[src/rtl/mem_arbiter.sv]
// Main-memory port arbiter: dcache has priority, icache MSHR gets a
// reserved cycle after STARVE_LIMIT back-to-back dcache grants. Returned
// transaction tags and data tags are steered to whichever side owns them.

package mem_arbiter_pkg;
    localparam int unsigned ADDR_W  = 32;
    localparam int unsigned BLOCK_W = 64;
    localparam int unsigned TAG_W   = 4;
    localparam int unsigned TAGS    = 16;

    typedef enum logic [1:0] {
        MEM_NONE  = 2'd0,
        MEM_LOAD  = 2'd1,
        MEM_STORE = 2'd2
    } mem_command_e;

    typedef logic [ADDR_W-1:0]  addr_t;
    typedef logic [BLOCK_W-1:0] mem_block_t;
    typedef logic [TAG_W-1:0]   mem_tag_t;
endpackage

module mem_arbiter
    import mem_arbiter_pkg::*;
#(
    parameter int unsigned STARVE_LIMIT = 8
) (
    input  logic         clock,
    input  logic         reset,
    input  mem_command_e dcache_command,
    input  addr_t        dcache_addr,
    input  mem_block_t   dcache_data,
    input  mem_command_e icache_command,
    input  addr_t        icache_addr,
    input  mem_tag_t     mem2proc_transaction_tag,
    input  mem_block_t   mem2proc_data,
    input  mem_tag_t     mem2proc_data_tag,
    output mem_command_e proc2mem_command,
    output addr_t        proc2mem_addr,
    output mem_block_t   proc2mem_data,
    output logic         dcache_request,
    output logic         dcache_grant,
    output mem_tag_t     Dmem2proc_transaction_tag,
    output mem_block_t   Dmem2proc_data,
    output mem_tag_t     Dmem2proc_data_tag,
    output mem_tag_t     Imem2proc_transaction_tag,
    output mem_block_t   Imem2proc_data,
    output mem_tag_t     Imem2proc_data_tag
);

    localparam int unsigned CNT_W = 8;

    typedef enum logic [1:0] {
        GRANT_NONE      = 2'd0,
        GRANT_DCACHE_LD = 2'd1,
        GRANT_DCACHE_ST = 2'd2,
        GRANT_ICACHE    = 2'd3
    } grant_e;

    logic [CNT_W-1:0] starve_cnt_q, starve_cnt_d;
    grant_e           last_grant_q, last_grant_d;
    logic [TAGS-1:0]  valid_q, valid_d;
    logic [TAGS-1:0]  owner_icache_q, owner_icache_d;

    logic reserve_c;
    logic dgrant_c;
    logic igrant_c;

    // Grant decision, memory drive, tag steering and next-state computation
    always_comb begin
        starve_cnt_d              = starve_cnt_q;
        last_grant_d              = last_grant_q;
        valid_d                   = valid_q;
        owner_icache_d            = owner_icache_q;
        proc2mem_command          = MEM_NONE;
        proc2mem_addr             = '0;
        proc2mem_data             = '0;
        Dmem2proc_transaction_tag = '0;
        Imem2proc_transaction_tag = '0;
        Dmem2proc_data_tag        = '0;
        Imem2proc_data_tag        = '0;
        Dmem2proc_data            = mem2proc_data;
        Imem2proc_data            = mem2proc_data;

        // Reset overrides every input so nothing leaks out in the reset cycle.
        reserve_c = (starve_cnt_q == CNT_W'(STARVE_LIMIT));
        dgrant_c  = !reset && (dcache_command != MEM_NONE) && !reserve_c;
        igrant_c  = !reset && !dgrant_c && (icache_command != MEM_NONE);

        if (dgrant_c) begin
            proc2mem_command = dcache_command;
            proc2mem_addr    = dcache_addr;
            proc2mem_data    = dcache_data;
        end else if (igrant_c) begin
            proc2mem_command = icache_command;
            proc2mem_addr    = icache_addr;
        end

        if (reserve_c)     starve_cnt_d = '0;
        else if (dgrant_c) starve_cnt_d = starve_cnt_q + CNT_W'(1);
        else               starve_cnt_d = '0;

        if (dgrant_c)
            last_grant_d = (dcache_command == MEM_STORE) ? GRANT_DCACHE_ST : GRANT_DCACHE_LD;
        else if (igrant_c)
            last_grant_d = GRANT_ICACHE;
        else
            last_grant_d = GRANT_NONE;

        if (!reset) begin
            unique case (last_grant_q)
                GRANT_DCACHE_LD,
                GRANT_DCACHE_ST: Dmem2proc_transaction_tag = mem2proc_transaction_tag;
                GRANT_ICACHE:    Imem2proc_transaction_tag = mem2proc_transaction_tag;
                default:         ;
            endcase

            // Lookup uses the pre-update entry; the clear precedes allocation.
            if (mem2proc_data_tag != '0 && valid_q[mem2proc_data_tag]) begin
                if (owner_icache_q[mem2proc_data_tag]) Imem2proc_data_tag = mem2proc_data_tag;
                else                                   Dmem2proc_data_tag = mem2proc_data_tag;
                valid_d[mem2proc_data_tag] = 1'b0;
            end

            // Only loads are tracked; stores and rejected (tag 0) are not.
            if (mem2proc_transaction_tag != '0 &&
                (last_grant_q == GRANT_DCACHE_LD || last_grant_q == GRANT_ICACHE)) begin
                valid_d[mem2proc_transaction_tag]        = 1'b1;
                owner_icache_d[mem2proc_transaction_tag] = (last_grant_q == GRANT_ICACHE);
            end
        end

        dcache_grant   = dgrant_c;
        dcache_request = dgrant_c;
    end

    // State registers with synchronous active-high reset
    always_ff @(posedge clock) begin
        if (reset) begin
            starve_cnt_q   <= '0;
            last_grant_q   <= GRANT_NONE;
            valid_q        <= '0;
            owner_icache_q <= '0;
        end else begin
            starve_cnt_q   <= starve_cnt_d;
            last_grant_q   <= last_grant_d;
            valid_q        <= valid_d;
            owner_icache_q <= owner_icache_d;
        end
    end

endmodule

[config.mk]
export PLATFORM = asap7
export DESIGN_NAME = mem_arbiter
export DESIGN_NICKNAME = d
export VERILOG_FILES = /design/src/rtl/mem_arbiter.sv
export SDC_FILE = /design/constraint.sdc
export NUM_CORES = 1
export LEC_CHECK = 0
export BUFFER_PORTS_ARGS = -buffer_cell BUFx2_ASAP7_75t_R
export CORE_AREA = 0.5 0.5 15 15.2
export CORNER = WC
export DETAILED_ROUTE_END_ITERATION = 16
export DIE_AREA = 0 0 15.5 15.7
export HOLD_SLACK_MARGIN = 15.0
export PLACE_DENSITY = 0.7
export SYNTH_ARGS = -nofsm -noshare
export SYNTH_HDL_FRONTEND = slang
export SYNTH_SLANG_ARGS = --single-unit
[constraint.sdc]
# times in ps, capacitances in fF
create_clock -name clock -period 540 [get_ports clock]
set_clock_uncertainty 20 [all_clocks]
set_input_delay 54 -clock clock [delete_from_list [all_inputs] [get_ports clock]]
set_output_delay 54 -clock clock [all_outputs]
set_load 2 [all_outputs]
==> results of run 1 <==
cell usage after synthesis:
library cell and n:
OA211x2 32, OR2x2 5, OR5x1 4, OA21x2 3, OAI21x1 3, OR3x1 16
OR3x2 1, XOR2x2 1, BUFx12f 2, AND3x1 18, XNOR2x2 2, AO221x1 1
AO22x2 4, BUFx6f 2, AO32x1 2, INVx3 1, AO21x1 17, OR4x1 2
NAND2x1 38, NAND3x1 1, AND5x2 1, NOR2x1 7, DFFHQNx1 40, NOR3x1 3
BUFx2 166, AND5x1 1, BUFx3 6, INVx1 22, AND2x2 76, BUFx4f 5
INVx2 1, AO22x1 29, AND4x1 3, AOI21x1 17
area by class of cell:
type / count / area (um2) / share of cell area, %
multi-input cells: 288 / 30.0 / 43.9
repair buffers: 278 / 21.6 / 31.6
flip-flops and latches: 40 / 11.7 / 17.1
well taps: 108 / 3.15 / 4.60
inverters: 24 / 1.12 / 1.64
clock buffers: 6 / 0.627 / 0.917
clock inverters: 2 / 0.175 / 0.256
worst max-delay path, delay by kind of cell (launching register included):
kind | cells | cell delay, ps
compound gates | 1 | 45
buf+inv | 3 | 92
flops | 1 | 89
simple gates | 3 | 144
cell families (layout without fill, tap and decap cells):
family | after synthesis | count (layout) | synth area share, %
compound gates | 108 | 109 | 22.5
xor+xnor | 3 | 3 | 0.859
buf+inv | 205 | 310 | 27.0
flops | 40 | 40 | 20.8
simple gates | 176 | 176 | 28.8
metal layers:
layer  vias to the layer above  GRT usage [%]  routed length (um)  part of all wire, %
M1                        1848              -                   -                    -
M2                        2427           17.9                 636                   33
M3                         464           19.0                 907                   46
M4                         205           5.06                 246                   13
M5                         106           1.89                 110                  5.6
M6                           0           2.84                  56                  2.9
M7                           -              0                   0                    0
worst paths after layout:
path | slack (ps) | startpoint | end
setup reg to reg | 137 | starve_cnt_q[1]$_SDFF_PP0_ | starve_cnt_q[6]$_SDFF_PP0_
hold / removal | 18 | mem2proc_transaction_tag[2] | valid_q[3]$_SDFF_PP0_
setup / recovery | 2 | starve_cnt_q[1]$_SDFF_PP0_ | proc2mem_addr[3]
hold reg to reg | 77 | valid_q[11]$_SDFF_PP0_ | valid_q[11]$_SDFF_PP0_
placed cells by master, fill, tap and decap left out:
cell type  synthesis  layout
BUFx2            166     249
AND2x2            76      64
DFFHQNx1          40      40
NAND2x1           38      38
OA211x2           32      32
AO22x1            29      29
INVx1             22      22
AND3x1            18      18
AOI21x1           17      17
AO21x1            17      17
BUFx3              6      17
OR3x1             16      16
AND2x4             0      12
NOR2x1             7       7
OR2x2              5       5
BUFx4              0       5
BUFx4f             5       5
BUFx6f             2       5
OA21x2             3       4
AO22x2             4       4
OR5x1              4       4
AND4x1             3       3
OAI21x1            3       3
NOR3x1             3       3
BUFx12f            2       3
AO32x1             2       2
INVx3              1       2
OR4x1              2       2
XNOR2x2            2       2
AND5x2             1       1
OR3x2              1       1
INVx4              0       1
XOR2x2             1       1
AO221x1            1       1
AND5x1             1       1
NAND3x1            1       1
INVx5              0       1
registers in the layout (all words and copies together) (netlist names):
signal	flops
owner_icache_q	15
last_grant_q	2
starve_cnt_q	8
valid_q	15
power breakdown:
group | internal, mW | switching, mW
Combinational | 0.0402 | 0.0347
Clock | 0.0173 | 0.0248
Sequential | 0.0711 | 0.00141
Total | 0.129 | 0.0609
what timing repair did:
action | in CTS | in global routing
hold endpoints to repair | 2 | 0
cloned | 1 | 0
setup buffers | 5 | 0
pin swaps | 3 | 5
endpoints found under the setup margin | 98 | 57
resized for setup | 17 | 38
hold buffers | 3 | 0
==> impl_metrics.tcl, run 1 <==
set metrics [dict create \
    area_delta_synth_final_pct 22.1 \
    period_share_pct 99.6 \
    critPathSlowestCell "DFFHQNx1" \
    htreeDepth 2 \
    first_iter_violations 112 \
    ir_drop_mv 1.25 \
    diodes 0 \
    gr-total-overflow 0 \
    synth-seq-cells 40 \
    rows 54 \
    drv_cap 0 \
    cp.required_ps 466 \
    clk_transition_reported_paths_ps 40 \
    ys_warn_count 1 \
    nFillCells 1055 \
    core_um2 210 \
    cp_slowest_stage_delay_ps 89 \
    avgViaCountPerCell 6.77 \
    p_leak_nw 943 \
    clock_path_buffers 2 \
    ctsRootBufferMaster "BUFx4" \
    status "complete, no violations" \
    worstSetupPathType "reg -> out" \
    portBuffers 257 \
    crit_fanout 37 \
    track_usage_pct 9.36 \
    fin_cells 746 \
    cts_tree "done" \
    tns_ps 0 \
    ant_nets 0 \
    period_needed_ps 538 \
    finalWirelength_um 1960 \
    grt_max_degree 38 \
    die_area_um2 243 \
    pre_cts_slack_ps 35.9 \
    pwr_density_cell_mw_per_mm2 2790 \
    ios 450 \
    end_kind "output pin" \
    avgRoutedWirePerCell_um 2.62 \
    place_inst 729 \
    die_w_um 15.5 \
    layout_setup_ws_ps 2.06 \
    netlist.area_leader.share_pct 21.6 \
    utilization_pct 32.5 \
    grt_first_pass_wirelength_um 2730 \
    firstDrtPassIters 3 \
    synth_cell_types 34 \
    hold_path.class "in -> reg" \
    placed_cell_area_um2 65.0 \
    die_y_um 15.7 \
    seq_area_frac_synth_pct 20.8 \
    final_hold_viol_count 0 \
    synth_top_cells_by_area "BUFx2 22%, DFFHQNx1 21%, AND2x2 12%, AO22x1 6.8%, OA211x2 6.7%" \
    first_global_vias 4711 \
    numCtsBuffers 5 \
    p_total_mw 0.190 \
    worst_pin_slew_ps 153 \
    syn_avg_cell_area_um2 0.105 \
    rsz0062_at_grt "yes" \
    slew_headroom_pct 52.3 \
    route.detailed.drc 0 \
    dpl.hpwl_um 1680 \
    drive_above_1_share_pct 64.9 \
    whs_path_depth 3 \
    setup_violations 0 \
    dr_total_vias 5050 \
    layout.nets 843 \
    critPathArrivalTime_ps 464 \
    rr_worst_depth 6 \
    crit_path_start_kind "flip-flop" \
    clkSinkCount 40 \
    yosysTopAreaCell "BUFx2" \
    fmax_mhz 1860 \
    synth_nets 738 \
    crit_chain "AND4x1 > AND5x2 > OR3x2 > INVx4 > BUFx12f > AO22x1 > BUFx2" \
    holdWs_ps 18.5 \
    insertion_delay_ps 83 \
    gp_routability_congestion 0.645 \
    syn_inst 532 \
    drv_slew 0 \
    initial_core_util_pct 26.6 \
    final_cell_area_um2 68.4 \
    netlist_area_um2 56.0 \
]
No activity file was read; power rests on OpenSTA's default activity.
==> run 2, diff against run 1 <==
--- a/config.mk
+++ b/config.mk
@@ -10,8 +10,8 @@
 export CORNER = WC
 export DETAILED_ROUTE_END_ITERATION = 16
 export DIE_AREA = 0 0 15.5 15.7
-export HOLD_SLACK_MARGIN = 15.0
-export PLACE_DENSITY = 0.7
+export HOLD_SLACK_MARGIN = 2.0
+export SLEW_MARGIN = 25
 export SYNTH_ARGS = -nofsm -noshare
 export SYNTH_HDL_FRONTEND = slang
 export SYNTH_SLANG_ARGS = --single-unit
==> run 2 against run 1 <==
Critical path depth unchanged. Critical path type unchanged. Sequential cell count unchanged. Non-clock buffer count up 6. Highest routed layer is now M7. Critical endpoint is now proc2mem_addr[20]. Via count down 0.42%.
==> impl_metrics.tcl, run 2 (synthesis gave the netlist of run 1 again) <==
set metrics [dict create \
    final_hold_viol_count 0 \
    setup_violations 0 \
    rsz0062_at_grt "yes" \
    avgViaCountPerCell 6.68 \
    utilization_pct 32.2 \
    p_leak_nw 918 \
    gp_routability_congestion 0.634 \
    end_kind "output pin" \
    crit_start "starve_cnt_q[1]$_SDFF_PP0_" \
    worstSetupEndpoint "proc2mem_addr[20]" \
    worst_pin_slew_ps 149 \
    track_usage_pct 9.29 \
    period_needed_ps 535 \
    area_delta_synth_final_pct 21.0 \
    layout.nets 850 \
    pre_cts_slack_ps 33.1 \
    gr-total-overflow 0 \
    dpl.hpwl_um 1660 \
    cp.required_ps 466 \
    avgRoutedWirePerCell_um 2.58 \
    finalWirelength_um 1940 \
    r2r_setup_slack_ps 138 \
    critPathSlowestCell "DFFHQNx1" \
    clkSinkCount 40 \
    pwr_density_cell_mw_per_mm2 2770 \
    path_buf_inv 3 \
    route.detailed.drc 0 \
    fmax_mhz 1870 \
    first_iter_violations 90 \
    crit_chain "AND4x1 > AND5x2 > OR3x2 > INVx5 > BUFx3 > AO22x1 > BUFx2" \
    final_common_cell "BUFx2" \
    grt_max_degree 32 \
    firstDrtPassIters 3 \
    crit_fanout 7 \
    portBuffers 257 \
    initial_core_util_pct 26.6 \
    die_area_um2 243 \
    r2r-end "last_grant_q[1]$_SDFF_PP0_" \
    status "complete, no violations" \
    ir_drop_mv 0.722 \
    insertion_delay_ps 83 \
    period_share_pct 99.1 \
    hold_path.class "in -> reg" \
    ant_nets 0 \
    clk_transition_reported_paths_ps 39 \
    largestRegisters "owner_icache_q x15, valid_q x15, starve_cnt_q x8" \
    die_y_um 15.7 \
    drv_cap 0 \
    crit_path_start_kind "flip-flop" \
    dr_total_vias 5029 \
    cts_tree "done" \
    htreeDepth 2 \
    tns_ps 0 \
    rr_worst_depth 6 \
    ios 450 \
    first_global_vias 4743 \
    rows 54 \
    cp_top_family "simple AND/OR/NAND/NOR gates" \
    drv_slew 0 \
    critPathArrivalTime_ps 461 \
    holdWs_ps 12.2 \
    worstSetupPathType "reg -> out" \
    layout_setup_ws_ps 4.81 \
    drive_above_1_share_pct 66.2 \
    core_um2 210 \
    cp.depth 7 \
    numCtsBuffers 5 \
    clock_path_buffers 2 \
    cp_slowest_stage_delay_ps 86 \
    ctsRootBufferMaster "BUFx4" \
    crit-reg2reg-launch "starve_cnt_q[1]$_SDFF_PP0_" \
    final_cell_mix "266 x BUFx2, 76 x AND2x2, 40 x DFFHQNx1, 38 x NAND2x1, 32 x OA211x2" \
    slew_headroom_pct 53.4 \
    grt_first_pass_wirelength_um 2720 \
    p_total_mw 0.188 \
    die_w_um 15.5 \
    diodes 0 \
]
==> run 2: cell types whose count changed in the layout (fill, tap and decap cells not counted), sizes merged <==
cell / delta
BUF: +5
INV: +2
==> run 2: worst min path at each step <==
stage / endpoint / depth (start not counted) / slack (ps) / from
3_3_place_gp: valid_q[4]$_SDFF_PP0_ / 2 / 77 / valid_q[4]$_SDFF_PP0_
6_report: last_grant_q[1]$_SDFF_PP0_ / 3 / 12 / dcache_command[1]
5_1_grt: last_grant_q[1]$_SDFF_PP0_ / 3 / 9 / dcache_command[1]
4_1_cts: last_grant_q[1]$_SDFF_PP0_ / 3 / 11 / dcache_command[1]
2_1_floorplan: last_grant_q[0]$_SDFF_PP0_ / 1 / 48 / dcache_command[0]
3_5_place_dp: valid_q[11]$_SDFF_PP0_ / 2 / 76 / valid_q[11]$_SDFF_PP0_
==> run 2: final cells by class <==
cell class,count,area [um2]
Timing Repair inverter,1,0.0729
Sequential cell,40,11.7
Timing Repair Buffer,284,21.5
Multi-Input combinational cell,288,29.4
Tap cell,108,3.15
Clock buffer,5,0.510
Inverter,24,1.14
Fill cell,1045,142
Clock inverter,3,0.277
==> run 2: report_power, final <==
part | leakage (nW) | internal (mW) | switching (mW)
sequential | 103 | 0.0710 | 0.00138
combinational | 802 | 0.0389 | 0.0343
clock | 12.8 | 0.0157 | 0.0255
total | 918 | 0.126 | 0.0611
==> run 2: what timing repair did <==
action	4_1_cts	5_1_grt
hold buffers	2	0
setup endpoints to repair	98	66
endpoints found under the hold margin	1	0
cloned	2	0
setup buffers	7	3
resized for setup	5	17
pin swaps	3	1
==> run 2: tightest hold or removal path: cells and delay by family <==
family / cells / cell delay, ps
buffers and inverters: 1 / 29
AND/OR/NAND/NOR: 2 / 56
==> run 2: layer usage <==
metal	up-vias	track usage, %	wire, um	part of all wire [%]
M6	4	4.08	79	4.1
M1	1862	-	-	-
M4	208	5.35	225	12
M2	2413	17.8	667	34
M7	-	0	1	0.052
M3	421	18.2	869	45
M5	121	1.60	96	5.0
==> run 2: through the flow <==
stage | cells | instance area (um2)
2_1_floorplan | 532 | 56.0
3_3_place_gp | 731 | 65.4
3_5_place_dp | 731 | 65.4
4_1_cts | 750 | 67.1
5_1_grt | 753 | 67.8
6_report | 753 | 67.8
==> run 3, diff against run 2 <==
--- a/config.mk
+++ b/config.mk
@@ -6,11 +6,12 @@
 export NUM_CORES = 1
 export LEC_CHECK = 0
 export BUFFER_PORTS_ARGS = -buffer_cell BUFx2_ASAP7_75t_R
-export CORE_AREA = 0.5 0.5 15 15.2
+export CORE_AREA = 0.8 0.8 14.8 15
 export CORNER = WC
 export DETAILED_ROUTE_END_ITERATION = 16
-export DIE_AREA = 0 0 15.5 15.7
+export DIE_AREA = 0 0 15.6 15.8
 export HOLD_SLACK_MARGIN = 2.0
+export PLACE_DENSITY = 0.66
 export SLEW_MARGIN = 25
 export SYNTH_ARGS = -nofsm -noshare
 export SYNTH_HDL_FRONTEND = slang
==> run 3 against run 2 <==
Fmax is 1.4% higher. Design area is 0.65% lower. Global-route usage is 0.39 points higher. Critical path depth stayed put. Die area is 1.3% higher. Final cell count is 1.6% lower. Largest cell class unchanged.
==> impl_metrics.tcl, run 3 (synthesis gave the netlist of run 1 again) <==
set metrics [dict create \
    route.m3.wl_um 775 \
    worstSetupPathType "reg -> out" \
    ir_drop_mv 1.13 \
    hold_path.class "in -> reg" \
    setup_violations 0 \
    crit_path_start_kind "flip-flop" \
    initial_core_util_pct 28.5 \
    path_buf_inv 3 \
    cp_slowest_stage_delay_ps 89 \
    numCtsBuffers 5 \
    final_common_cell "BUFx2" \
    clk_transition_reported_paths_ps 37 \
    worst_pin_slew_ps 143 \
    drv_slew 0 \
    firstDrtPassIters 4 \
    ios 450 \
    gr-total-overflow 0 \
    track_usage_pct 9.68 \
    gp_routability_congestion 0.655 \
    nFillCells 1053 \
    drv_cap 0 \
    status "complete, no violations" \
    grt_max_degree 38 \
    crit-reg2reg-launch "starve_cnt_q[1]$_SDFF_PP0_" \
    end_kind "output pin" \
    cp.required_ps 466 \
    m2_length_um 760 \
    pwr_density_cell_mw_per_mm2 2800 \
    layout.nets 842 \
    crit_start "starve_cnt_q[6]$_SDFF_PP0_" \
    crit_chain "AND4x1 > AND5x2 > OR3x2 > INVx4 > BUFx12f > AND2x2 > BUFx2" \
    r2r_setup_slack_ps 142 \
    grt_first_pass_wirelength_um 2860 \
    worstSetupEndpoint "proc2mem_data[25]" \
    rsz0062_at_grt "yes" \
    insertion_delay_ps 81 \
    multi_input_area_um2 29.6 \
    final_hold_viol_count 0 \
    route.detailed.drc 0 \
    cp_top_family "simple AND/OR/NAND/NOR gates" \
    clkSinkCount 40 \
    die_w_um 15.6 \
    critPathArrivalTime_ps 454 \
    ctsRootBufferMaster "BUFx4" \
    period_needed_ps 528 \
    crit_fanout 37 \
    period_share_pct 97.7 \
    core_um2 196 \
    rr_worst_depth 6 \
    rows 52 \
    diodes 0 \
    area_delta_synth_final_pct 20.2 \
    drive_above_1_share_pct 64.8 \
    p_total_mw 0.188 \
    fmax_mhz 1900 \
    r2r-end "starve_cnt_q[7]$_SDFF_PP0_" \
    dr_total_vias 5041 \
    final_cell_mix "261 x BUFx2, 71 x AND2x2, 40 x DFFHQNx1, 38 x NAND2x1, 32 x OA211x2" \
    cts_tree "done" \
    first_iter_violations 100 \
    place_inst 726 \
    finalWirelength_um 2050 \
    die_area_um2 246 \
    fin_cells 741 \
    slew_headroom_pct 55.4 \
    dpl.hpwl_um 1780 \
    first_global_vias 4792 \
    avgViaCountPerCell 6.80 \
    cp.depth 7 \
    critPathSlowestCell "DFFHQNx1" \
    clock_path_buffers 2 \
    wl_m4_um 329 \
    seqCellArea_um2 11.7 \
    p_leak_nw 912 \
    ant_nets 0 \
    portBuffers 257 \
    htreeDepth 2 \
    largestRegisters "owner_icache_q x15, valid_q x15, starve_cnt_q x8" \
    avgRoutedWirePerCell_um 2.76 \
    die_y_um 15.8 \
    utilization_pct 34.3 \
]
-- run 3: cell count changes in the layout (fill, tap and decap cells not counted), sizes merged --
cell	change
BUF	-6
INV	-2
-- run 3: metrics by stage --
stage | hold slack, ps | setup slack (ps) | setup TNS (ps) | instance area, um2
after floorplan | 47.7 | 86.2 | 0 | 56.0
after global placement | 75.6 | 56.6 | 0 | 65.1
after detailed placement | 76.4 | 53.8 | 0 | 65.1
after CTS | 11.1 | 6.26 | 0 | 67.0
after global routing | 11.6 | -7.73 | -173 | 67.3
final | 12.6 | 12.4 | 0 | 67.3
-- run 3: what timing repair did --
item | 4_1_cts | 5_1_grt
setup buffers | 3 | 1
hold buffers | 2 | 0
pin swaps | 4 | 0
cloned | 1 | 0
resized for setup | 11 | 13
endpoints found under the setup margin | 98 | 79
endpoints found under the hold margin | 1 | 0
-- run 3: report_power, final --
group,internal (mW),leakage [nW],switching [mW]
registers,0.0711,103,0.00140
logic,0.0387,796,0.0346
clock network,0.0173,13.0,0.0244
-- run 3: how the worst min path moves through the flow --
| stage | startpoint | end | slack, ps | cells past startpoint |
|---|---|---|---|---|
| global placement | valid_q[2]$_SDFF_PP0_ | valid_q[2]$_SDFF_PP0_ | 76 | 2 |
| finish | dcache_command[1] | last_grant_q[1]$_SDFF_PP0_ | 13 | 3 |
| global route | dcache_command[1] | last_grant_q[1]$_SDFF_PP0_ | 12 | 3 |
| CTS | dcache_command[1] | last_grant_q[1]$_SDFF_PP0_ | 11 | 3 |
| floorplan | dcache_command[0] | last_grant_q[0]$_SDFF_PP0_ | 48 | 1 |
| detailed placement | valid_q[2]$_SDFF_PP0_ | valid_q[2]$_SDFF_PP0_ | 76 | 2 |
-- run 3: metal layers --
layer | global-route usage [%] | share of wire [%]
M2 | 21.1 | 37
M3 | 16.2 | 38
M4 | 6.51 | 16
M5 | 2.71 | 6.4
M6 | 2.50 | 2.4
M7 | 0 | 0
-- run 3: area by class of cell --
cell class                      instances  share of cell area (%)
Clock inverter                          2                   0.260
Tap cell                              104                    4.51
Clock buffer                            6                   0.931
Multi-Input combinational cell        288                    44.0
Sequential cell                        40                    17.3
Timing Repair Buffer                  277                    31.3
Inverter                               24                    1.67
-- run 3: worst reg2reg max path, stage delays in order (launching register included) --
cell and delay (ps):
DFFHQNx1 87, BUFx2 43, OR3x1 56, OR2x2 49
OR3x1 62, OAI21x1 23, AND3x1 38
